===== src/rtl/aes_pkg.sv =====
// Shared AES byte/column types and field constants for the byte-serial round datapath.
package aes_pkg;

    localparam int unsigned AES_COL_BYTES   = 4;
    localparam int unsigned AES_STATE_BYTES = 16;
    localparam logic [7:0]  AES_POLY        = 8'h1B;

    typedef logic [7:0] byte_t;
    // Element k holds state byte s_k of the column.
    typedef byte_t [3:0] col_t;

endpackage


===== src/rtl/mixcolumn.sv =====
// Single-column AES MixColumns: o_k = 2*s_k ^ 3*s_(k+1) ^ s_(k+2) ^ s_(k+3) over GF(2^8).
module mixcolumn
    import aes_pkg::*;
(
    input  col_t state_col,
    output col_t mixed_col
);

    function automatic byte_t xtime(input byte_t b);
        return {b[6:0], 1'b0} ^ (b[7] ? AES_POLY : 8'h00);
    endfunction

    always_comb begin
        mixed_col = '0;
        for (int k = 0; k < 4; k++) begin
            mixed_col[2'(k)] = xtime(state_col[2'(k)])
                             ^ xtime(state_col[2'(k + 1)]) ^ state_col[2'(k + 1)]
                             ^ state_col[2'(k + 2)]
                             ^ state_col[2'(k + 3)];
        end
    end

endmodule


===== src/rtl/mixcol_byte_seq.sv =====
// Byte-serial wrapper around the single-column MixColumns unit: gathers 4 bytes,
// transforms them in one shot and streams the result bytes back out.
module mixcol_byte_seq
    import aes_pkg::*;
#(
    parameter int unsigned BLK_COLS = 4
) (
    input  logic       clk,
    input  logic       rst_n,
    input  logic       flush,
    input  logic       bypass,
    input  logic       in_valid,
    output logic       in_ready,
    input  logic [7:0] in_data,
    output logic       out_valid,
    input  logic       out_ready,
    output logic [7:0] out_data,
    output logic       out_last,
    output logic       busy
);

    if (BLK_COLS != 4) begin : g_bad_cols
        $error("mixcol_byte_seq: BLK_COLS must be 4");
    end

    logic       en_q;
    col_t       coll_q;
    logic [1:0] in_cnt_q;
    logic       coll_full_q;
    logic [2:0] out_cnt_q;
    col_t       shf_q;
    logic [3:0] shf_byp_q;
    logic [1:0] col_in_q;
    logic [1:0] out_col_q;
    logic [1:0] out_byte_q;
    logic       bypass_q;

    col_t mixed;
    logic xfer;
    logic accept;
    logic shift;
    logic blk_start;

    mixcolumn u_mixcolumn (
        .state_col (coll_q),
        .mixed_col (mixed)
    );

    assign xfer      = coll_full_q & ((out_cnt_q == 3'd0) | ((out_cnt_q == 3'd1) & out_ready));
    assign in_ready  = en_q & (~coll_full_q | xfer);
    assign accept    = in_valid & in_ready;
    assign out_valid = (out_cnt_q != 3'd0);
    assign shift     = out_valid & out_ready;
    assign out_data  = shf_q[0];
    assign out_last  = out_valid & (out_col_q == 2'd3) & (out_byte_q == 2'd3);
    assign busy      = coll_full_q | (in_cnt_q != 2'd0) | (out_cnt_q != 3'd0) |
                       (col_in_q != 2'd0) | (out_col_q != 2'd0);

    // A full collector means the next byte belongs to the following column, so a block
    // boundary can coincide with the xfer of the previous block's last column.
    assign blk_start = accept & (in_cnt_q == 2'd0) &
                       (coll_full_q ? (col_in_q == 2'd3) : (col_in_q == 2'd0));

    always_ff @(posedge clk or negedge rst_n) begin
        if (!rst_n) begin
            en_q        <= 1'b0;
            coll_q      <= '0;
            in_cnt_q    <= 2'd0;
            coll_full_q <= 1'b0;
            out_cnt_q   <= 3'd0;
            shf_q       <= '0;
            shf_byp_q   <= 4'd0;
            col_in_q    <= 2'd0;
            out_col_q   <= 2'd0;
            out_byte_q  <= 2'd0;
            bypass_q    <= 1'b0;
        end else if (flush) begin
            en_q        <= 1'b1;
            coll_q      <= '0;
            in_cnt_q    <= 2'd0;
            coll_full_q <= 1'b0;
            out_cnt_q   <= 3'd0;
            shf_q       <= '0;
            shf_byp_q   <= 4'd0;
            col_in_q    <= 2'd0;
            out_col_q   <= 2'd0;
            out_byte_q  <= 2'd0;
            bypass_q    <= 1'b0;
        end else begin
            en_q <= 1'b1;
            if (xfer) begin
                shf_q       <= bypass_q ? coll_q : mixed;
                shf_byp_q   <= {4{bypass_q}};
                out_cnt_q   <= 3'(AES_COL_BYTES);
                coll_full_q <= 1'b0;
                col_in_q    <= col_in_q + 2'd1;
            end else if (shift) begin
                shf_q     <= col_t'(shf_q >> 8);
                shf_byp_q <= shf_byp_q >> 1;
                out_cnt_q <= out_cnt_q - 3'd1;
            end
            if (shift) begin
                out_byte_q <= out_byte_q + 2'd1;
                if (out_byte_q == 2'd3) begin
                    out_col_q <= out_col_q + 2'd1;
                end
            end
            if (accept) begin
                coll_q[in_cnt_q] <= in_data;
                in_cnt_q         <= in_cnt_q + 2'd1;
                if (in_cnt_q == 2'd3) begin
                    coll_full_q <= 1'b1;
                end
                if (blk_start) begin
                    bypass_q <= bypass;
                end
            end
        end
    end

endmodule


===== config.mk =====
export PLATFORM = asap7
export DESIGN_NAME = mixcol_byte_seq
export DESIGN_NICKNAME = d
export VERILOG_FILES = /design/src/rtl/aes_pkg.sv /design/src/rtl/mixcolumn.sv /design/src/rtl/mixcol_byte_seq.sv
export SDC_FILE = /design/constraint.sdc
export NUM_CORES = 1
export LEC_CHECK = 0
export BUFFER_PORTS_ARGS = -buffer_cell BUFx2_ASAP7_75t_R
export CAP_MARGIN = 40
export CORE_MARGIN = 1.5
export CORE_UTILIZATION = 60
export CORNER = TC
export DETAILED_ROUTE_END_ITERATION = 12
export GPL_ROUTABILITY_DRIVEN = 0
export PLACE_DENSITY = 0.81
export SETUP_SLACK_MARGIN = 15.0
export SLEW_MARGIN = 5
export SYNTH_ARGS = -nofsm -noshare
export SYNTH_HDL_FRONTEND = slang
export SYNTH_SLANG_ARGS = --single-unit

===== constraint.sdc =====
# times in ps, capacitances in fF
create_clock -name clk -period 310 [get_ports clk]
set_input_delay 15.5 -clock clk [delete_from_list [all_inputs] [get_ports clk]]
set_output_delay 15.5 -clock clk [all_outputs]
set_load 10 [all_outputs]

==> results.md, run 1 <==
* PortBufs at 25
* Max Clock Skew at 5.52 ps
* Layout Area Growth over Synthesis at 16.5%
* CP required at 357 ps
* Yosys cell types at 32
* CP peak stage delay at 72 ps
* CP Max Fanout at 21
* Final Hold Viols at 0
* Die ar. at 164 um^2
* Routed vias at 4029
* M4 wire length at 128 um
* Die Span X at 12.8 um
* Async SR Flop Fraction at 100%
* Post-Synthesis Cells at 372
* Number of synthesized register bits at 78
* Max-slew headroom at 58.2%
* Crit path max-delay cell type: DFFASRHQNx1
* Peak VDD IR at 3.76 mV
* Vias in the first global route at 3612
* Clock buffer depth at 2
* Cells after DPL at 521
* # fillers at 449
* DR vias/cell at 7.04
* Most used DFF post-synth: DFFASRHQNx1
* Critical Path, Cell by Cell: BUFx3, OA211x2, OA211x2, NAND2x2, OA211x2
* Critical Path Sink Type: flip-flop
* Worst-path clk slew at 41 ps
* Netlist Area Pre-Place at 57.9 um^2
* Power density cells at 7320 nW/um^2
* Crit Path Category: flip-flop to flip-flop
* Root Buffer: BUFx2
* Ports at 26
* Dominant cell type by area after synthesis: DFFASRHQNx1
* Final period utilization at 95.4%
* Antenna Nets Post-Route at 0
* Wl on M2 at 374 um
* Critical Path AT at 343 ps
* First-pass GRT wire length at 1790 um
* Sinks on Clock Net at 78
* Core area at 92.4 um^2
* Slew Limit Fails at 0
* Startpoint Class: flip-flop
* DR pass1 iterations at 4
* Starting density of the core at 62.7%
* Diodes inserted at 0
* Post-route insts no fill at 572
* Post-synth top cells: 78 x DFFASRHQNx1, 58 x AO21x1, 38 x INVx1
* RSZ-0062 raised after global routing: true
* Drt drc at 0
* Pleak at 46.6 nW
* M3 WL post-DR at 577 um
* FMAX at 3.38 GHz
* Most area-consuming cells after synthesis: DFFASRHQNx1 51%, AO21x1 8.8%, AOI22x1 6.0%
* Final hold slack at 5.96 ps
* H-tree depth at 3
* Register area share after synthesis at 51.1%
* Max Cap Violations at 0
* Status: finished, final reports clean
* YS warnings at 1
* Pin count of the biggest net entering global routing at 50
* Final worst path period need at 296 ps
* Wire length per cell at 1.93 um
* Drt initial violations at 175
* Top cell type's share of synthesized area at 51.1%
* Crit-path most repeated cell: OA211x2
* Setup_tns at 0 ps
* Std-Cell Rows at 35
* Count leader, synth: DFFASRHQNx1
* DP HPWL at 740 um
* Post-Route WL at 1100 um
* GRT Util Overall at 8.34%
* Synthesized area per cell at 0.156 um^2
* Final setup fails at 0
* TritonCTS Buffers at 9
* Measured slew at the worst slew-check pin at 134 ps
* Layout cell share with drive strength beyond 1 at 32.1%
* Die height at 12.8 um
* CTS tree: built
* Hold crit path type: primary input to flip-flop
* Post-layout nets at 511
* Total congestion overflow at 0
* Later-pin clock latency in the skew report at 65 ps
[critical path: cells and delay by family (launching register included)]
family          cells  cell delay (ps)
simple gates        1               41
flops               1               72
buf+inv             1               29
compound gates      3              136
[power breakdown]
group / internal, mW / switching (mW) / leakage, nW / total, mW
sequential: 0.199 / 0.00958 / 11.8 / 0.209
clock: 0.0879 / 0.100 / 2.01 / 0.188
combinational: 0.0343 / 0.0622 / 32.8 / 0.0965
[cells by family after synthesis]
kind of cell,synth area share [%]
and+or+nand+nor,16.2
buffers and inverters,8.79
other,0.0755
xor gates and xnor gates,1.39
DFF,51.1
AOI/OAI and AO/OA,22.5
[worst paths after layout]
kind	cells after the start	end	slack, ps	start
worst max-delay path	5	coll_q[22]	14	out_cnt_q[0]
worst min-delay path	4	coll_q[11]	6	flush
max in group asynchronous	5	coll_full_q	237	rst_n
worst max register to register	5	coll_q[22]	14	out_cnt_q[0]
min in group asynchronous	5	out_data[3]	10	rst_n
worst min register to register	1	shf_q[24]	53	coll_q[24]
[state kept, by name, indices dropped and copies added, names as in the netlist]
signal / cells
col_in_q: 2
out_byte_q: 2
out_data: 8
out_col_q: 2
out_cnt_q: 3
coll_full_q: 1
shf_q: 24
in_cnt_q: 2
bypass_q: 1
en_q: 1
coll_q: 32
[cells in the final DEF (no fill, tap or decap), types with 2 or more instances in the layout]
cell | synthesis | final
INVx1 | 38 | 38
XNOR2x2 | 5 | 5
NOR2x1 | 21 | 21
NAND2x2 | 4 | 4
AOI21x1 | 2 | 2
OR5x1 | 3 | 3
OR2x2 | 28 | 28
DFFASRHQNx1 | 78 | 78
TIEHIx1 | 1 | 79
AND2x4 | 1 | 2
OAI22x1 | 8 | 8
BUFx2 | 23 | 62
AND3x1 | 7 | 6
BUFx3 | 3 | 15
AND2x2 | 8 | 7
BUFx6f | 8 | 4
AO21x1 | 58 | 58
AOI22x1 | 24 | 24
OA21x2 | 2 | 2
AND4x1 | 18 | 18
OA211x2 | 20 | 20
BUFx10 | 0 | 3
NOR2x2 | 2 | 2
[metal layers]
metal | vias up | global-route usage, % | share of wire [%]
M1 | 1447 | - | -
M2 | 2237 | 19.5 | 34
M3 | 314 | 17.1 | 52
M4 | 31 | 1.81 | 12
M5 | 0 | 2.24 | 2.1
M6 | 0 | 0 | 0
M7 | - | 0 | 0
[area by class of cell]
class / instances / area [um^2] / area share (%)
flip-flops and latches: 78 / 29.6 / 43.8
multi-input cells: 219 / 23.3 / 34.5
repair buffers: 71 / 5.73 / 8.49
tie cells: 79 / 3.46 / 5.12
well taps: 70 / 2.04 / 3.03
inverters: 39 / 1.72 / 2.55
clock buffers: 15 / 1.59 / 2.36
clock inverters: 1 / 0.0875 / 0.130
[repair_timing]
action | CTS | global route
pin swaps | 0 | 2
hold buffers | 20 | 8
endpoints found under the hold margin | 66 | 20
setup buffers | 6 | 1
resized for setup | 3 | 4
setup endpoints to repair | 2 | 18
[per-stage QoR]
stage          worst slack [ps]  utilization (%)  area, um^2  power, mW
5_1_grt                    9.23             73.0        67.5      0.510
4_1_cts                    16.2             72.2        66.7      0.491
2_1_floorplan              34.6                -        61.3      0.288
3_3_place_gp               29.6             68.1        62.9      0.303
6_report                   14.4             73.0        67.5      0.493
3_5_place_dp               24.3             68.1        62.9      0.304
Power figures use the tool's default switching activity.
==> inputs of run 2 (changes only) <==
--- a/config.mk
+++ b/config.mk
@@ -7,6 +7,7 @@
 export LEC_CHECK = 0
 export BUFFER_PORTS_ARGS = -buffer_cell BUFx2_ASAP7_75t_R
 export CAP_MARGIN = 40
+export CORE_ASPECT_RATIO = 0.75
 export CORE_MARGIN = 1.5
 export CORE_UTILIZATION = 60
 export CORNER = TC
==> results.md, run 2 (synthesized netlist as in run 1, its figures left out) <==
* DR vias/cell at 7.15 (+1.5%)
* Crit Path Category: flip-flop to flip-flop
* Wire length per cell at 2.05 um (+6.4%)
* Routed vias at 3961 (-1.7%)
* Post-layout nets at 501 (-2.0%)
* Setup_tns at 0 ps (unchanged)
* Clock buffer depth at 2 (unchanged)
* Die ar. at 165 um^2 (+0.37%)
* Crit-path most repeated cell: BUFx3
* CP required at 353 ps (-4 ps)
* Post-Route WL at 1140 um (+3.1%)
* M4 wire length at 162 um (+27%)
* Drt initial violations at 96 (-45%)
* Vias in the first global route at 3396 (-6.0%)
* Antenna Nets Post-Route at 0 (unchanged)
* Slew Limit Fails at 0 (unchanged)
* Final worst path period need at 286 ps (-9.15 ps)
* Max reg flops at 32 (unchanged)
* Later-pin clock latency in the skew report at 63 ps (about the same)
* Final Hold Viols at 7 (+7)
* Power density cells at 7850 nW/um^2 (+7.3%)
* Reg-to-reg setup timing slack at 24 ps (+9 ps)
* GRT Util Overall at 8.06% (-0.28 points)
* Violated checks: negative hold slack
* Layout cell share with drive strength beyond 1 at 30.5% (-1.6 points)
* Peak VDD IR at 4.95 mV (+32%)
* Post-route insts no fill at 554 (-3.1%)
* DP HPWL at 717 um (-3.2%)
* Final period utilization at 92.4% (-3.0 points)
* Core area at 94.5 um^2 (+2.3%)
* Commonest non-fill, non-tap cell in the layout: TIEHIx1
* Max Clock Skew at 3.91 ps (-1.61 ps)
* Die height at 11.5 um (-10%)
* Critical Path Sink Type: flip-flop
* Max-slew headroom at 41.5% (-17 points)
* Max Cap Violations at 0 (unchanged)
* Most flops, register: coll_q
* Total congestion overflow at 0 (unchanged)
* Pin count of the biggest net entering global routing at 79 (+58%)
* Hold crit path type: primary input to async pin
* Die Span X at 14.3 um (+12%)
* Root Buffer: BUFx4
* Layout Area Growth over Synthesis at 15.5%
* DR pass1 iterations at 3 (-1)
* CTS tree: built
* Startpoint Class: flip-flop
* First-pass GRT wire length at 1730 um (-3.1%)
* Worst-path clk slew at 23 ps (-17 ps)
* Drt drc at 0 (unchanged)
* Starting density of the core at 61.3% (-1.4 points)
* Critical Path, Cell by Cell: BUFx3, BUFx3, OR2x2, AO31x2, BUFx3, AO21x1, AOI22x1
* Wl on M2 at 408 um (+9.1%)
* FMAX at 3.49 GHz (+3.2%)
* RSZ-0062 raised after global routing: false
* PortBufs at 25 (unchanged)
* Std-Cell Rows at 31 (-11%)
* CP Max Fanout at 14 (-33%)
* Sinks on Clock Net at 78 (unchanged)
* Critical Path AT at 330 ps (-13 ps)
* Status: finished with violations
* Final setup fails at 0 (unchanged)
* Worst R2R End: shf_q[12]
* R2R Path Start: out_cnt_q[0]
* Most frequent cells in the layout: 79 x TIEHIx1, 78 x DFFASRHQNx1, 58 x AO21x1
* M3 WL post-DR at 546 um (-5.4%)
* H-tree depth at 3 (unchanged)
* Measured slew at the worst slew-check pin at 187 ps (+53.3 ps)
* CP peak stage delay at 64 ps (-8 ps)
* Ports at 26 (unchanged)
* Diodes inserted at 0 (unchanged)
* Pleak at 46.3 nW (-0.75%)
* Cells after DPL at 516 (-0.96%)
* Final hold slack at -3.82 ps (-9.78 ps)
* FF-to-FF path depth at 7 (+2)
* TritonCTS Buffers at 9 (unchanged)
* Crit path max-delay cell type: DFFASRHQNx1
run 2: cell types whose count changed in the layout (fill, tap and decap cells not counted), sizes merged:
cell	change
OA211	+1
BUF	-12
OR5	+1
run 2: worst max-delay path by stage:
stage                             from          to  slack [ps]
after floorplan           out_cnt_q[0]   shf_q[16]          35
after global placement    out_cnt_q[1]  coll_q[23]          20
after detailed placement  out_cnt_q[1]  coll_q[21]          17
after CTS                 out_cnt_q[1]        busy          16
after global routing       coll_full_q        busy          15
final                     out_cnt_q[0]   shf_q[12]          24
run 2: through the flow:
stage	power [mW]	worst slack, ps	cell area, um^2	hold slack, ps	utilization [%]
2_1_floorplan	0.288	34.6	61.3	-5.66	-
3_3_place_gp	0.303	19.7	62.9	50.1	66.6
3_5_place_dp	0.304	17.0	62.9	49.3	66.6
4_1_cts	0.525	16.1	66.5	1.55	70.4
5_1_grt	0.540	15.1	66.8	0.712	70.8
6_report	0.525	23.5	66.8	-3.82	70.8
run 2: final cells by class:
cell class / count / area [um^2]
Timing Repair Buffer: 59 / 4.75
Sequential cell: 78 / 29.6
Tie cell: 79 / 3.46
Clock inverter: 1 / 0.0729
Clock buffer: 15 / 2.03
Inverter: 39 / 1.72
Multi-Input combinational cell: 221 / 23.4
Tap cell: 62 / 1.81
Fill cell: 459 / 27.6
run 2: timing repair:
action / 4_1_cts / 5_1_grt
cloned: 0 / 2
setup buffers: 5 / 0
hold buffers: 14 / 1
pin swaps: 0 / 1
setup endpoints to repair: 10 / 23
hold endpoints to repair: 115 / 1
resized for setup: 0 / 4
run 2: per-layer routing:
metal	vias up	track usage, %	share of wire [%]
M2	2185	20.0	36
M6	0	0	0
M7	-	0	0
M3	318	15.4	48
M1	1434	-	-
M5	0	2.00	1.8
M4	24	2.21	14
run 2: report_power, final:
part           leakage, nW  total, mW  internal (mW)  switching (mW)
Clock                 2.72      0.221          0.123          0.0979
Combinational         31.7     0.0935         0.0322          0.0613
Sequential            11.8      0.210          0.200         0.00994
run 2: worst max-delay path: cells and delay by family (launching register included):
| kind | cells | cell delay [ps] |
|---|---|---|
| buffers and inverters | 3 | 87 |
| DFF | 1 | 64 |
| AOI/OAI and AO/OA | 3 | 86 |
| and+or+nand+nor | 1 | 24 |
